===== config.mk =====
export PLATFORM = ihp-sg13g2
export DESIGN_NAME = fetch_queue
export DESIGN_NICKNAME = d
export VERILOG_FILES = /design/src/rtl/fetch_queue_pkg.sv /design/src/rtl/fetch_queue_fifo.sv /design/src/rtl/fetch_queue.sv
export SDC_FILE = /design/constraint.sdc
export NUM_CORES = 1
export LEC_CHECK = 0
export BUFFER_PORTS_ARGS = -buffer_cell sg13g2_buf_2
export CAP_MARGIN = 10
export CORE_ASPECT_RATIO = 1.75
export CORE_MARGIN = 20
export CORE_UTILIZATION = 53
export DETAILED_ROUTE_END_ITERATION = 7
export HOLD_SLACK_MARGIN = 0.02
export PLACE_DENSITY = 0.78
export SYNTH_ARGS = -nofsm -noshare
export SYNTH_HDL_FRONTEND = slang
export SYNTH_SLANG_ARGS = --single-unit

===== constraint.sdc =====
create_clock -name clk -period 1.9 [get_ports clk]
set_input_delay 0 -clock clk [delete_from_list [all_inputs] [get_ports clk]]
set_output_delay 0 -clock clk [all_outputs]
set_load 0.005 [all_outputs]

===== src/rtl/fetch_queue_pkg.sv =====
// Shared definitions for the CPU fetch front end: PC select codes and the
// latency/depth limits of the fetch queue.
package fetch_queue_pkg;

  typedef enum logic [1:0] {
    PC_SEL_INC    = 2'd0,
    PC_SEL_JMP    = 2'd1,
    PC_SEL_BRANCH = 2'd2,
    PC_SEL_HOLD   = 2'd3
  } pc_sel_e;

  localparam int FQ_MIN_RD_LATENCY = 1;
  localparam int FQ_MAX_RD_LATENCY = 4;

  // One slot per outstanding read plus one for the head held under a stall.
  function automatic int fq_depth(input int rd_latency);
    return rd_latency + 1;
  endfunction

endpackage


===== src/rtl/fetch_queue_fifo.sv =====
// Show-ahead FIFO with synchronous flush; dout always presents the oldest entry.
module fetch_fifo
  import fetch_queue_pkg::*;
#(
  parameter  int WIDTH = 8,
  parameter  int DEPTH = 2,
  localparam int PTR_W = (DEPTH > 1) ? $clog2(DEPTH) : 1,
  localparam int CNT_W = $clog2(DEPTH + 1)
) (
  input  logic             clk,
  input  logic             rst_n,
  input  logic             push,
  input  logic             pop,
  input  logic             flush,
  input  logic [WIDTH-1:0] din,
  output logic [WIDTH-1:0] dout,
  output logic [CNT_W-1:0] count
);

  logic [WIDTH-1:0] mem_q [DEPTH];
  logic [WIDTH-1:0] mem_d [DEPTH];
  logic [PTR_W-1:0] rd_ptr_q, rd_ptr_d;
  logic [PTR_W-1:0] wr_ptr_q, wr_ptr_d;
  logic [CNT_W-1:0] count_q, count_d;

  // Pointers wrap at DEPTH, which need not be a power of two.
  function automatic logic [PTR_W-1:0] ptr_inc(input logic [PTR_W-1:0] p);
    return (p == PTR_W'(DEPTH - 1)) ? '0 : p + PTR_W'(1);
  endfunction

  always_comb begin
    mem_d    = mem_q;
    rd_ptr_d = rd_ptr_q;
    wr_ptr_d = wr_ptr_q;
    count_d  = count_q;
    if (flush) begin
      rd_ptr_d = '0;
      wr_ptr_d = '0;
      count_d  = '0;
    end else begin
      if (push) begin
        mem_d[wr_ptr_q] = din;
        wr_ptr_d        = ptr_inc(wr_ptr_q);
      end
      if (pop) begin
        rd_ptr_d = ptr_inc(rd_ptr_q);
      end
      count_d = count_q + CNT_W'(push) - CNT_W'(pop);
    end
  end

  always_ff @(posedge clk) begin
    mem_q <= mem_d;
  end

  always_ff @(posedge clk or negedge rst_n) begin
    if (!rst_n) begin
      rd_ptr_q <= '0;
      wr_ptr_q <= '0;
      count_q  <= '0;
    end else begin
      rd_ptr_q <= rd_ptr_d;
      wr_ptr_q <= wr_ptr_d;
      count_q  <= count_d;
    end
  end

  assign dout  = mem_q[rd_ptr_q];
  assign count = count_q;

endmodule


===== src/rtl/fetch_queue.sv =====
// Fetch stage: issues code-memory reads against a fixed read latency and
// buffers returned instructions, tagged with their PC-advance count.
module fetch_queue
  import fetch_queue_pkg::*;
#(
  parameter  int INSTR_WIDTH     = 64,
  parameter  int CODE_RD_LATENCY = 1,
  parameter  int CNT_WIDTH       = 6,
  localparam int QDEPTH          = fq_depth(CODE_RD_LATENCY)
) (
  input  logic                   clk,
  input  logic                   rst_n,
  input  logic                   branch_mispredict,
  input  logic [INSTR_WIDTH-1:0] instr_in,
  input  logic                   next_rdy,
  output logic                   inst_rd_en,
  output logic                   PC_en,
  output logic [INSTR_WIDTH-1:0] instr_out,
  output logic [CNT_WIDTH-1:0]   ocount,
  output logic                   vld
);

  localparam int QCNT_W = $clog2(QDEPTH + 1);
  localparam int OCC_W  = QCNT_W + 1;
  localparam int ENT_W  = INSTR_WIDTH + CNT_WIDTH;

  if (CODE_RD_LATENCY < FQ_MIN_RD_LATENCY || CODE_RD_LATENCY > FQ_MAX_RD_LATENCY) begin : g_bad_latency
    $error("fetch_queue: CODE_RD_LATENCY out of range");
  end

  logic [CODE_RD_LATENCY-1:0] tag_vld_q, tag_vld_d;
  logic [CNT_WIDTH-1:0]       tag_cnt_q [CODE_RD_LATENCY];
  logic [CNT_WIDTH-1:0]       tag_cnt_d [CODE_RD_LATENCY];
  logic [CNT_WIDTH-1:0]       fcnt_q, fcnt_d;
  logic [OCC_W-1:0]           inflight;
  logic [OCC_W-1:0]           occ;
  logic [QCNT_W-1:0]          qcount;
  logic [ENT_W-1:0]           head_ent;
  logic                       issue;
  logic                       capture;
  logic                       pop;
  logic                       q_vld;

  always_comb begin
    pop = q_vld & next_rdy & ~branch_mispredict;

    inflight = '0;
    for (int i = 0; i < CODE_RD_LATENCY; i++) begin
      inflight = inflight + OCC_W'(tag_vld_q[i]);
    end

    // Every read in flight owns a queue slot, so the queue cannot overflow.
    occ     = inflight + OCC_W'(qcount) - OCC_W'(pop);
    issue   = ~branch_mispredict & (occ < OCC_W'(QDEPTH));
    capture = tag_vld_q[CODE_RD_LATENCY-1] & ~branch_mispredict;
    fcnt_d  = fcnt_q + CNT_WIDTH'(issue);

    // Issue stage -> in-flight stage 0; each stage advances one cycle.
    tag_vld_d    = '0;
    tag_cnt_d    = tag_cnt_q;
    tag_vld_d[0] = issue;
    tag_cnt_d[0] = fcnt_q;
    for (int i = 1; i < CODE_RD_LATENCY; i++) begin
      tag_vld_d[i] = tag_vld_q[i-1] & ~branch_mispredict;
      tag_cnt_d[i] = tag_cnt_q[i-1];
    end
  end

  always_ff @(posedge clk or negedge rst_n) begin
    if (!rst_n) begin
      tag_vld_q <= '0;
      fcnt_q    <= '0;
    end else begin
      tag_vld_q <= tag_vld_d;
      fcnt_q    <= fcnt_d;
    end
  end

  always_ff @(posedge clk) begin
    tag_cnt_q <= tag_cnt_d;
  end

  // Last in-flight stage -> queue: read data joins its issue-time tag.
  fetch_fifo #(
    .WIDTH (ENT_W),
    .DEPTH (QDEPTH)
  ) u_fifo (
    .clk   (clk),
    .rst_n (rst_n),
    .push  (capture),
    .pop   (pop),
    .flush (branch_mispredict),
    .din   ({instr_in, tag_cnt_q[CODE_RD_LATENCY-1]}),
    .dout  (head_ent),
    .count (qcount)
  );

  assign q_vld      = (qcount != '0);
  assign vld        = q_vld;
  assign inst_rd_en = issue & rst_n;
  assign PC_en      = issue & rst_n;
  assign instr_out  = q_vld ? head_ent[ENT_W-1:CNT_WIDTH] : '0;
  assign ocount     = q_vld ? (fcnt_q - head_ent[CNT_WIDTH-1:0]) : '0;

endmodule

Word-level counts from Yosys, hierarchy flattened
Cells that the tools add are included.

operators by class
  $add $sub $neg = 8
  magnitude comparators = 4
  muxes and demuxes = 15
  bitwise gates (word level) = 8
  reductions and logical operators = 5

operators with widths
  kind                                                                   count
  70-bit 2-to-1 mux                                                      4
  140-bit bitwise mux                                                    1
  70-bit demux with 1-bit select                                         1
  64-bit 2-to-1 mux                                                      1
  6-bit by 1-bit adder with 6-bit output                                 1
  1-bit 2-to-1 mux                                                       6
  6-bit 2-to-1 mux                                                       1
  2-bit nonzero test                                                     3
  6-bit subtractor                                                       1
  1-bit bitwise AND                                                      5
  2-bit >= comparator (second input constant)                            2
  1-bit NOT with 2-bit output                                            2
  1-bit by 2-bit adder with 3-bit output                                 1
  3-bit by 2-bit < comparator with 1-bit output (second input constant)  1
  3-bit by 1-bit subtractor with 3-bit output                            1
  1-bit adder (second input constant)                                    2
  2-bit by 1-bit adder with 2-bit output                                 1
  2-bit by 1-bit < comparator with 1-bit output (second input constant)  1
  2-bit 2-to-1 mux                                                       1
  2-bit AND reduction                                                    1
  2-bit by 1-bit subtractor with 2-bit output                            1
  1-bit logical AND                                                      1
  1-bit NOT                                                              1

word-level totals
  bits in registers = 157
  output and inout bits = 73

Logic depth before layout (Yosys ltp)
Gate-level depths: netlist (run 1).

  depth in word-level cells = 7
  depth in mapped cells = 7
  mapped depth without buffers = 6

By module
Synthesis (run 1) repeated with hierarchy kept, for this count alone.

second synthesis, totals
  cells, all modules = 553
  area total of the unflattened synthesis = 13,880.1 um^2

modules (own cells, without submodules)
  module       instances  cells each  area an instance (um^2)  sequential area each (um^2)
  fetch_fifo   1          397         11,871.6                 7,054.4
  fetch_queue  1          156         2,008.5                  636.9

Worst setup path after synthesis (run 1)
No wires, ideal clock.

  path kind = register -> output
  start point = register u_fifo.rd_ptr_q
  end point = output port ocount[5]
  arrival = 1.096 ns
  required time = 1.900 ns
  setup slack = 0.804 ns
  stages on the path, launching flop included = 8
  path buffers = 1
  path through = dfrbpq_1 buf_16 mux2_2 a22oi_1 nand2_2 a221oi_1 or3_1 a21oi_2

on the way
  word-level cells in the longest chain between the ends = 6

ends and longest elaborated chain
  what                                                   line                    RTL
  start: declaration                                     fetch_queue_fifo.sv:22  logic [PTR_W-1:0] rd_ptr_q, rd_ptr_d;
  start signal: assignment                               fetch_queue_fifo.sv:62  rd_ptr_q <= rd_ptr_d;
  1-bit NOT with 2-bit output (implied by the code)      fetch_queue_fifo.sv:68  assign dout = mem_q[rd_ptr_q];
  70-bit 2-to-1 mux (implied by the code) (3 in series)  fetch_queue_fifo.sv:68
  6-bit subtractor                                       fetch_queue.sv:103      assign ocount = q_vld ? (fcnt_q - head_ent[CNT_WIDTH-1:0]) : '0;
  6-bit 2-to-1 mux                                       fetch_queue.sv:103
  end: declaration                                       fetch_queue.sv:19       output logic [CNT_WIDTH-1:0] ocount,

No other way between the ends. The select of a mux whose other input is x is not followed.

Worst setup path after layout (run 1)
Ends and elaborated chain as after synthesis.

==> results.py, run 1 <==
metrics = {
    "status": {
        "status": "finished with violations",
        "violations": "max-fanout violations",
    },
    "global_routing": {
        "grt_first_pass_wirelength_mm": 41.5,
        "grt_max_degree": 17,
        "grtUsageTotal": 0.0916,
        "antenna_found_initial": 0,
        "grt_pass1_vias": 6008,
        "grt_overflow": 0,
    },
    "synthesis": {
        "synth_compound_area_frac": 0.0539,
        "synth_mux_area_frac": 0.203,
        "ys_ff_latch": 157,
        "synth_xor_area_frac": 0.0188,
        "yosysWarnings": 1,
        "netlist_area_sq_um": 13100,
        "yosys.area_share.simple": 0.108,
        "synth_comb_area_leader": "multiplexers",
        "synth_flop_cell": "dfrbpq_1",
        "seq_area_frac_synth": 0.586,
        "syn_area_per_cell_sq_um": 21.3,
        "synthCells": 617,
        "synth_cell_type_count": 29,
    },
    "clock_tree": {
        "htreeDepth": 5,
        "clockBufferDepth": 3,
        "cts_tree": "done",
        "clkTransAtPathRegs_ns": 0.02,
        "cts_sinks": 157,
        "cts-root-buf": "buf_8",
        "clkLatencyLatePin_ns": 0.37,
        "numCtsBuffers": 49,
    },
    "detailed_routing": {
        "drtPass1Iterations": 4,
        "metal2_length_mm": 14.9,
        "wirelength_mm": 26.3,
        "drt_iter0_markers": 181,
        "drc": 0,
        "avgViaCountPerCell": 5.33,
        "routed-wl-metal4_microns": 470,
        "wl_per_cell_microns": 25.3,
        "metal3_length_mm": 10.9,
        "vias": 5538,
        "ant_nets": 0,
    },
    "critical_path": {
        "worstSetupEndpointType": "output port",
        "timing.rr.end": "u_fifo.mem_q[116]$_DFFE_PP_",
        "cp_data_required_time_ns": 1.90,
        "cp_num_buf_inv": 1,
        "r2r_slack_ns": 0.51,
        "cp_max_fo": 8,
        "r2r_cells": 6,
        "cp.arrival_ns": 1.73,
        "crit_path_cell_trace": "mux2_1 > a22oi_1 > nand2_2 > a221oi_1 > or3_1 > a21oi_2 > buf_2",
        "cp_top_family": "compound AO/OA/AOI/OAI gates",
        "crit_type": "reg2out",
        "cp_slowest_cell": "dfrbpq_1",
        "r2r_start": "tag_vld_q$_DFF_PN0_",
        "start_kind": "flop",
        "cp_slowest_stage_delay_ns": 0.27,
    },
    "cells_and_area": {
        "fin_util": 0.752,
        "postLayoutCellArea_sq_um": 18200,
        "syn_to_final_growth_pct": 38.6,
        "nNetsFinal": 1107,
        "n_antenna_cell": 0,
        "layout-drive-gt1-share": 0.195,
    },
    "run": {
        "maxCapViolCount": 0,
    },
    "sta": {
        "rsz0062_at_grt": "false",
        "maxSlewViolCount": 0,
        "worstMarginPinSlew_ns": 0.392,
        "tns_ns": 0,
        "relSlewSlack": 0.844,
        "period_needed_ns": 1.73,
        "finalCritPeriodShare": 0.908,
        "fmax_mhz": 579,
        "setup_viol": 0,
        "fanout_violations": 1,
        "clock_skew_ns": 0.0115,
        "hold_viol_final": 0,
    },
    "worst_hold_path": {
        "min_from": "instr_in[54]",
        "min_to": "u_fifo.mem_q[130]$_DFFE_PP_",
        "holdPathStages": 3,
        "hp-class": "in2reg",
    },
    "die": {
        "io_pins": 141,
        "taps": 0,
        "coreArea_sq_um": 24200,
        "row_count": 54,
        "initial_core_util": 0.542,
        "die_w_microns": 159,
        "die_h_microns": 248,
        "dieArea_sq_um": 39400,
    },
    "placed_design": {
        "io_buffers": 140,
        "post_dp_cell_area_sq_um": 15600,
        "hpwlAfterDp_mm": 19.6,
        "place_congestion": 0.565,
    },
    "power": {
        "ir_drop_uv": 9510,
        "power.leakage_nw": 540,
        "power_density_nw_per_um2": 643,
    },
}
cells in the final DEF, fill, tap and decap left out:
| cell type | instances |
|---|---|
| or2_1 | 3 |
| nand4_1 | 1 |
| and3_1 | 1 |
| a21oi_1 | 66 |
| tiehi | 146 |
| buf_8 | 33 |
| a221oi_1 | 2 |
| buf_2 | 148 |
| buf_4 | 2 |
| nor2b_1 | 1 |
| mux2_1 | 146 |
| nand3b_1 | 2 |
| buf_16 | 16 |
| dfrbpq_1 | 157 |
| and2_1 | 3 |
| nor2_1 | 14 |
| a22oi_1 | 1 |
| nand3_1 | 1 |
| mux2_2 | 1 |
| inv_1 | 9 |
| a21oi_2 | 2 |
| a21o_1 | 1 |
| dlygate4sd3_1 | 68 |
| nor3_1 | 3 |
| nand2b_1 | 68 |
| xor2_1 | 3 |
| o21ai_1 | 3 |
| or3_1 | 1 |
| nand2_2 | 1 |
| nand2_1 | 73 |
| buf_1 | 50 |
| xnor2_1 | 14 |
final cells by class:
type / instances / area [sq um]
fill: 950 / 6010
clock buffer: 49 / 1500
sequential: 157 / 7690
multi-input combinational: 411 / 5040
timing repair buffer: 268 / 2840
clock inverter: 3 / 16.3
inverter: 6 / 32.7
tie: 146 / 1060
worst register-to-register path, stage delays in order, from the launching register on:
cell and delay, ns:
dfrbpq_1 0.23, inv_1 0.08, nor3_1 0.14, buf_2 0.16, buf_1 0.20, buf_1 0.24, mux2_1 0.22
registers in the layout (all words and copies together), names as in the netlist:
register / flops
fcnt_q: 6
tag_cnt_q: 6
tag_vld_q: 1
u_fifo.count: 2
u_fifo.mem_q: 140
u_fifo.rd_ptr_q: 1
u_fifo.wr_ptr_q: 1
report_power, final:
part	total (mW)	internal [mW]	switching (mW)
clock	3.59	2.50	1.09
combinational	1.83	1.07	0.765
sequential	6.27	5.86	0.415
layer usage:
| metal | GRT usage | share of wire | vias to the layer above |
|---|---|---|---|
| Metal5 | 0 | 0 | - |
| Metal4 | 0.000464 | 0.018 | 0 |
| Metal3 | 0.134 | 0.42 | 93 |
| Metal2 | 0.246 | 0.57 | 2526 |
| Metal1 | - | - | 2919 |
synth_stat cells, types with 2 or more instances:
cell / number / area [sq um]
buf_1: 38 / 276
xnor2_1: 14 / 203
inv_1: 6 / 32.7
nand3b_1: 2 / 25.4
a221oi_1: 2 / 29.0
o21ai_1: 3 / 27.2
xor2_1: 3 / 43.5
nand2b_1: 68 / 617
mux2_1: 146 / 2650
nand2_1: 73 / 530
a21oi_2: 2 / 29.0
dfrbpq_1: 157 / 7690
or2_1: 3 / 27.2
buf_2: 3 / 27.2
a21oi_1: 66 / 599
and2_1: 3 / 27.2
nor2_1: 14 / 102
nor3_1: 3 / 27.2
how the worst max path moves through the flow:
stage | slack [ns] | start | end | cells after the start
finish | 0.17 | u_fifo.rd_ptr_q$_DFFE_PN0P_ | ocount[5] | 7
global route | 0.003 | u_fifo.rd_ptr_q$_DFFE_PN0P_ | instr_out[50] | 8
CTS | 0.11 | u_fifo.rd_ptr_q$_DFFE_PN0P_ | instr_out[8] | 8
detailed placement | 0.50 | u_fifo.rd_ptr_q$_DFFE_PN0P_ | instr_out[48] | 8
global placement | 0.57 | u_fifo.rd_ptr_q$_DFFE_PN0P_ | instr_out[51] | 8
floorplan | 0.80 | u_fifo.rd_ptr_q$_DFFE_PN0P_ | ocount[5] | 7
cell families after synthesis:
logic type      count (synthesis)
flops                         157
simple gates                  172
buf+inv                        48
mux                           147
compound gates                 75
other cells                     1
xor+xnor                       17
metrics by stage:
stage	hold WS [ns]	total power, mW	cells	setup WS (ns)
floorplan	0.0638	7.40	762	0.804
global placement	0.175	7.91	920	0.571
detailed placement	0.179	8.02	920	0.502
CTS	0.159	11.7	1040	0.105
global route	0.162	12.1	1040	0.00278
finish	0.196	11.7	1040	0.174
repair_timing:
item	CTS	global route
endpoints found under the hold margin	140	0
setup buffers	0	0
gates resized for setup	0	3
hold buffers	68	0
setup endpoints to repair	0	9
Note: power is estimated with default switching activity, not from simulation.
==> run 2: changes to the inputs <==
SYNTH_HIERARCHICAL = 1   (was unset)
==> run 2 against run 1 <==
  * The flow still finishes with violations (max-fanout violations)
  * Critical path type unchanged
  * Worst hold slack worse by 0.00075 ns
  * Critical path depth unchanged
  * Via count down 7.6%
  * Largest cell class unchanged
==> results.py, run 2 <==
metrics = {
    "synthesis": {
        "syn_area_per_cell_sq_um": 25.1,
        "synth_top_area_share": 0.554,
        "synth_top_area_cell": "dfrbpq_1",
        "seq_area_frac_synth": 0.554,
        "synth_comb_area_leader": "multiplexers",
        "synth_xor_area_frac": 0.0167,
        "yosys-top-cells-area": "dfrbpq_1 (55%), mux2_1 (28%), buf_16 (4.9%)",
        "yosysWarnings": 4,
        "synth_cell_type_count": 30,
        "netlist_area_sq_um": 13900,
        "synth_flop_cell": "dfrbpq_1",
        "synthCells": 553,
        "synth_common_cells": "mux2_1 (212), dfrbpq_1 (157), and2_1 (66), buf_16 (15)",
        "yosys.area_share.simple": 0.0712,
        "synth_mux_area_frac": 0.277,
        "ys_ff_latch": 157,
        "synth.most_common_cell": "mux2_1",
        "synth_compound_area_frac": 0.0110,
    },
    "die": {
        "coreArea_sq_um": 25300,
        "io_pins": 141,
        "dieArea_sq_um": 41200,
        "initial_core_util": 0.548,
        "die_h_microns": 254,
        "row_count": 55,
        "die_w_microns": 162,
        "taps": 0,
    },
    "cells_and_area": {
        "mostFrequentLayoutCell": "mux2_1",
        "register_area_sq_um": 7690,
        "largest_reg_flops": 140,
        "nNetsFinal": 1038,
        "multi_input_area_sq_um": 5220,
        "syn_to_final_growth_pct": 32.2,
        "final_cell_mix": "mux2_1 (212), dfrbpq_1 (157), buf_2 (152), tiehi (146), dlygate4sd3_1 (67)",
        "top_regs": "u_fifo/mem_q x140, fcnt_q x6, tag_cnt_q x6",
        "nFillCells": 1050,
        "layout-drive-gt1-share": 0.218,
        "n_antenna_cell": 0,
        "postLayoutCellArea_sq_um": 18400,
        "top_register": "u_fifo/mem_q",
    },
    "sta": {
        "setup_viol": 0,
        "clock_skew_ns": 0.00529,
        "worstMarginPinSlew_ns": 0.433,
        "holdWs_ns": 0.196,
        "fanout_violations": 1,
        "rsz0062_at_grt": "false",
        "fmax_mhz": 563,
        "worst_slack_ns": 0.125,
        "relSlewSlack": 0.827,
        "period_needed_ns": 1.77,
        "maxSlewViolCount": 0,
        "finalCritPeriodShare": 0.934,
        "hold_viol_final": 0,
        "tns_ns": 0,
    },
    "global_routing": {
        "grt_first_pass_wirelength_mm": 39.7,
        "grt_max_degree": 17,
        "grt_pass1_vias": 5706,
        "grtUsageTotal": 0.0845,
        "antenna_found_initial": 0,
        "grt_overflow": 0,
    },
    "detailed_routing": {
        "wirelength_mm": 25.8,
        "drt_iter0_markers": 203,
        "avgViaCountPerCell": 5.27,
        "drtPass1Iterations": 4,
        "vias": 5116,
        "ant_nets": 0,
        "drc": 0,
        "wl_per_cell_microns": 26.5,
    },
    "critical_path": {
        "crit_type": "reg2out",
        "cp_slowest_stage_delay_ns": 0.27,
        "cp_top_family": "simple AND/OR/NAND/NOR gates",
        "cp.arrival_ns": 1.77,
        "cp_data_required_time_ns": 1.90,
        "r2r_slack_ns": 0.40,
        "cp_num_buf_inv": 1,
        "r2r_cells": 6,
        "timing.rr.end": "u_fifo/mem_q[88]$_DFFE_PP_",
        "r2r_start": "tag_vld_q$_DFF_PN0_",
        "worstSetupEndpointType": "output port",
        "start_kind": "flop",
        "cpMostUsedCell": "mux2_1",
        "cp_max_fo": 7,
        "crit_path_cell_trace": "mux2_1 > nand2b_2 > a221oi_1 > nor4_1 > or4_1 > mux2_1 > buf_2",
        "cp_slowest_cell": "dfrbpq_1",
    },
    "worst_hold_path": {
        "hp-class": "in2reg",
        "min_from": "instr_in[45]",
        "holdPathStages": 3,
        "min_to": "u_fifo/mem_q[121]$_DFFE_PP_",
    },
    "power": {
        "combPwrFrac": 0.178,
        "power_frac_seq": 0.525,
        "power.leakage_nw": 600,
        "p_sw_mw": 2.37,
        "pwr-share-clk": 0.297,
        "swShare": 0.195,
        "power_density_nw_per_um2": 660,
        "intPower_mw": 9.74,
        "ir_drop_uv": 7660,
        "total_power_mw": 12.1,
    },
    "placed_design": {
        "hpwlAfterDp_mm": 19.3,
        "post_dp_cell_area_sq_um": 15700,
        "io_buffers": 140,
        "place_congestion": 0.539,
        "post-place-ws_ns": 0.310,
    },
    "clock_tree": {
        "clockBufferDepth": 3,
        "cts_sinks": 157,
        "clkTransAtPathRegs_ns": 0.03,
        "htreeDepth": 5,
        "cts_tree": "done",
        "cts-root-buf": "buf_8",
        "clkLatencyLatePin_ns": 0.37,
        "numCtsBuffers": 49,
    },
    "status": {
        "status": "finished with violations",
        "violations": "max-fanout violations",
    },
    "run": {
        "maxCapViolCount": 0,
    },
}
run 2: final cells by class:
| type | instances | area share |
|---|---|---|
| Clock buffer | 49 | 0.0819 |
| Clock inverter | 3 | 0.000890 |
| Inverter | 9 | 0.00267 |
| Multi-Input combinational cell | 350 | 0.284 |
| Sequential cell | 157 | 0.419 |
| Tie cell | 146 | 0.0577 |
| Timing Repair Buffer | 257 | 0.153 |
run 2: worst reg2reg max path, stage by stage, from the launching register on:
cell	delay, ns
dfrbpq_1	0.19
nor2b_1	0.24
inv_1	0.08
nor3_2	0.29
buf_2	0.23
buf_2	0.17
mux2_1	0.19
run 2: worst max path at each step:
stage | to | slack, ns | cells past startpoint | start
floorplan | ocount[5] | 0.52 | 8 | u_fifo/rd_ptr_q$_DFFE_PN0P_
global placement | instr_out[36] | 0.36 | 7 | u_fifo/rd_ptr_q$_DFFE_PN0P_
detailed placement | instr_out[15] | 0.31 | 7 | u_fifo/rd_ptr_q$_DFFE_PN0P_
CTS | ocount[5] | 0.06 | 7 | u_fifo/rd_ptr_q$_DFFE_PN0P_
global route | instr_out[52] | 0.03 | 6 | u_fifo/rd_ptr_q$_DFFE_PN0P_
finish | ocount[5] | 0.13 | 7 | u_fifo/rd_ptr_q$_DFFE_PN0P_
run 2: power by group through the flow:
stage / clock, mW / sequential [mW] / combinational, mW
2_1_floorplan: 0 / 6.21 / 1.54
3_3_place_gp: 0 / 6.33 / 1.97
3_5_place_dp: 0 / 6.39 / 2.03
4_1_cts: 3.63 / 6.36 / 2.15
5_1_grt: 3.77 / 6.43 / 2.37
6_report: 3.60 / 6.35 / 2.15
run 2: cell families (layout without fill, tap and decap cells):
logic type / count (synthesis) / count (layout)
other: 2 / 146
and+or+nand+nor: 108 / 108
xor gates and xnor gates: 16 / 16
AOI/OAI and AO/OA: 14 / 14
muxes: 212 / 212
DFF: 157 / 157
buffers and inverters: 44 / 318
run 2: stage by stage:
step / util / std cells
finish: 0.724 / 971
global route: 0.724 / 971
CTS: 0.724 / 970
floorplan: - / 697
global placement: 0.620 / 851
detailed placement: 0.620 / 851
run 2: routing by layer:
layer	vias up	global-route usage	routed length (microns)	part of all wire
Metal1	2733	-	-	-
Metal2	2331	0.227	14600	0.57
Metal4	2	0	295	0.011
Metal3	50	0.123	10800	0.42
Metal5	-	0	5	0.00019
run 2: timing repair:
action,4_1_cts,5_1_grt
endpoints found under the setup margin,8,12
pin swaps,0,1
setup buffers,0,1
hold buffers,67,0
gates resized for setup,2,2
hold endpoints to repair,139,0
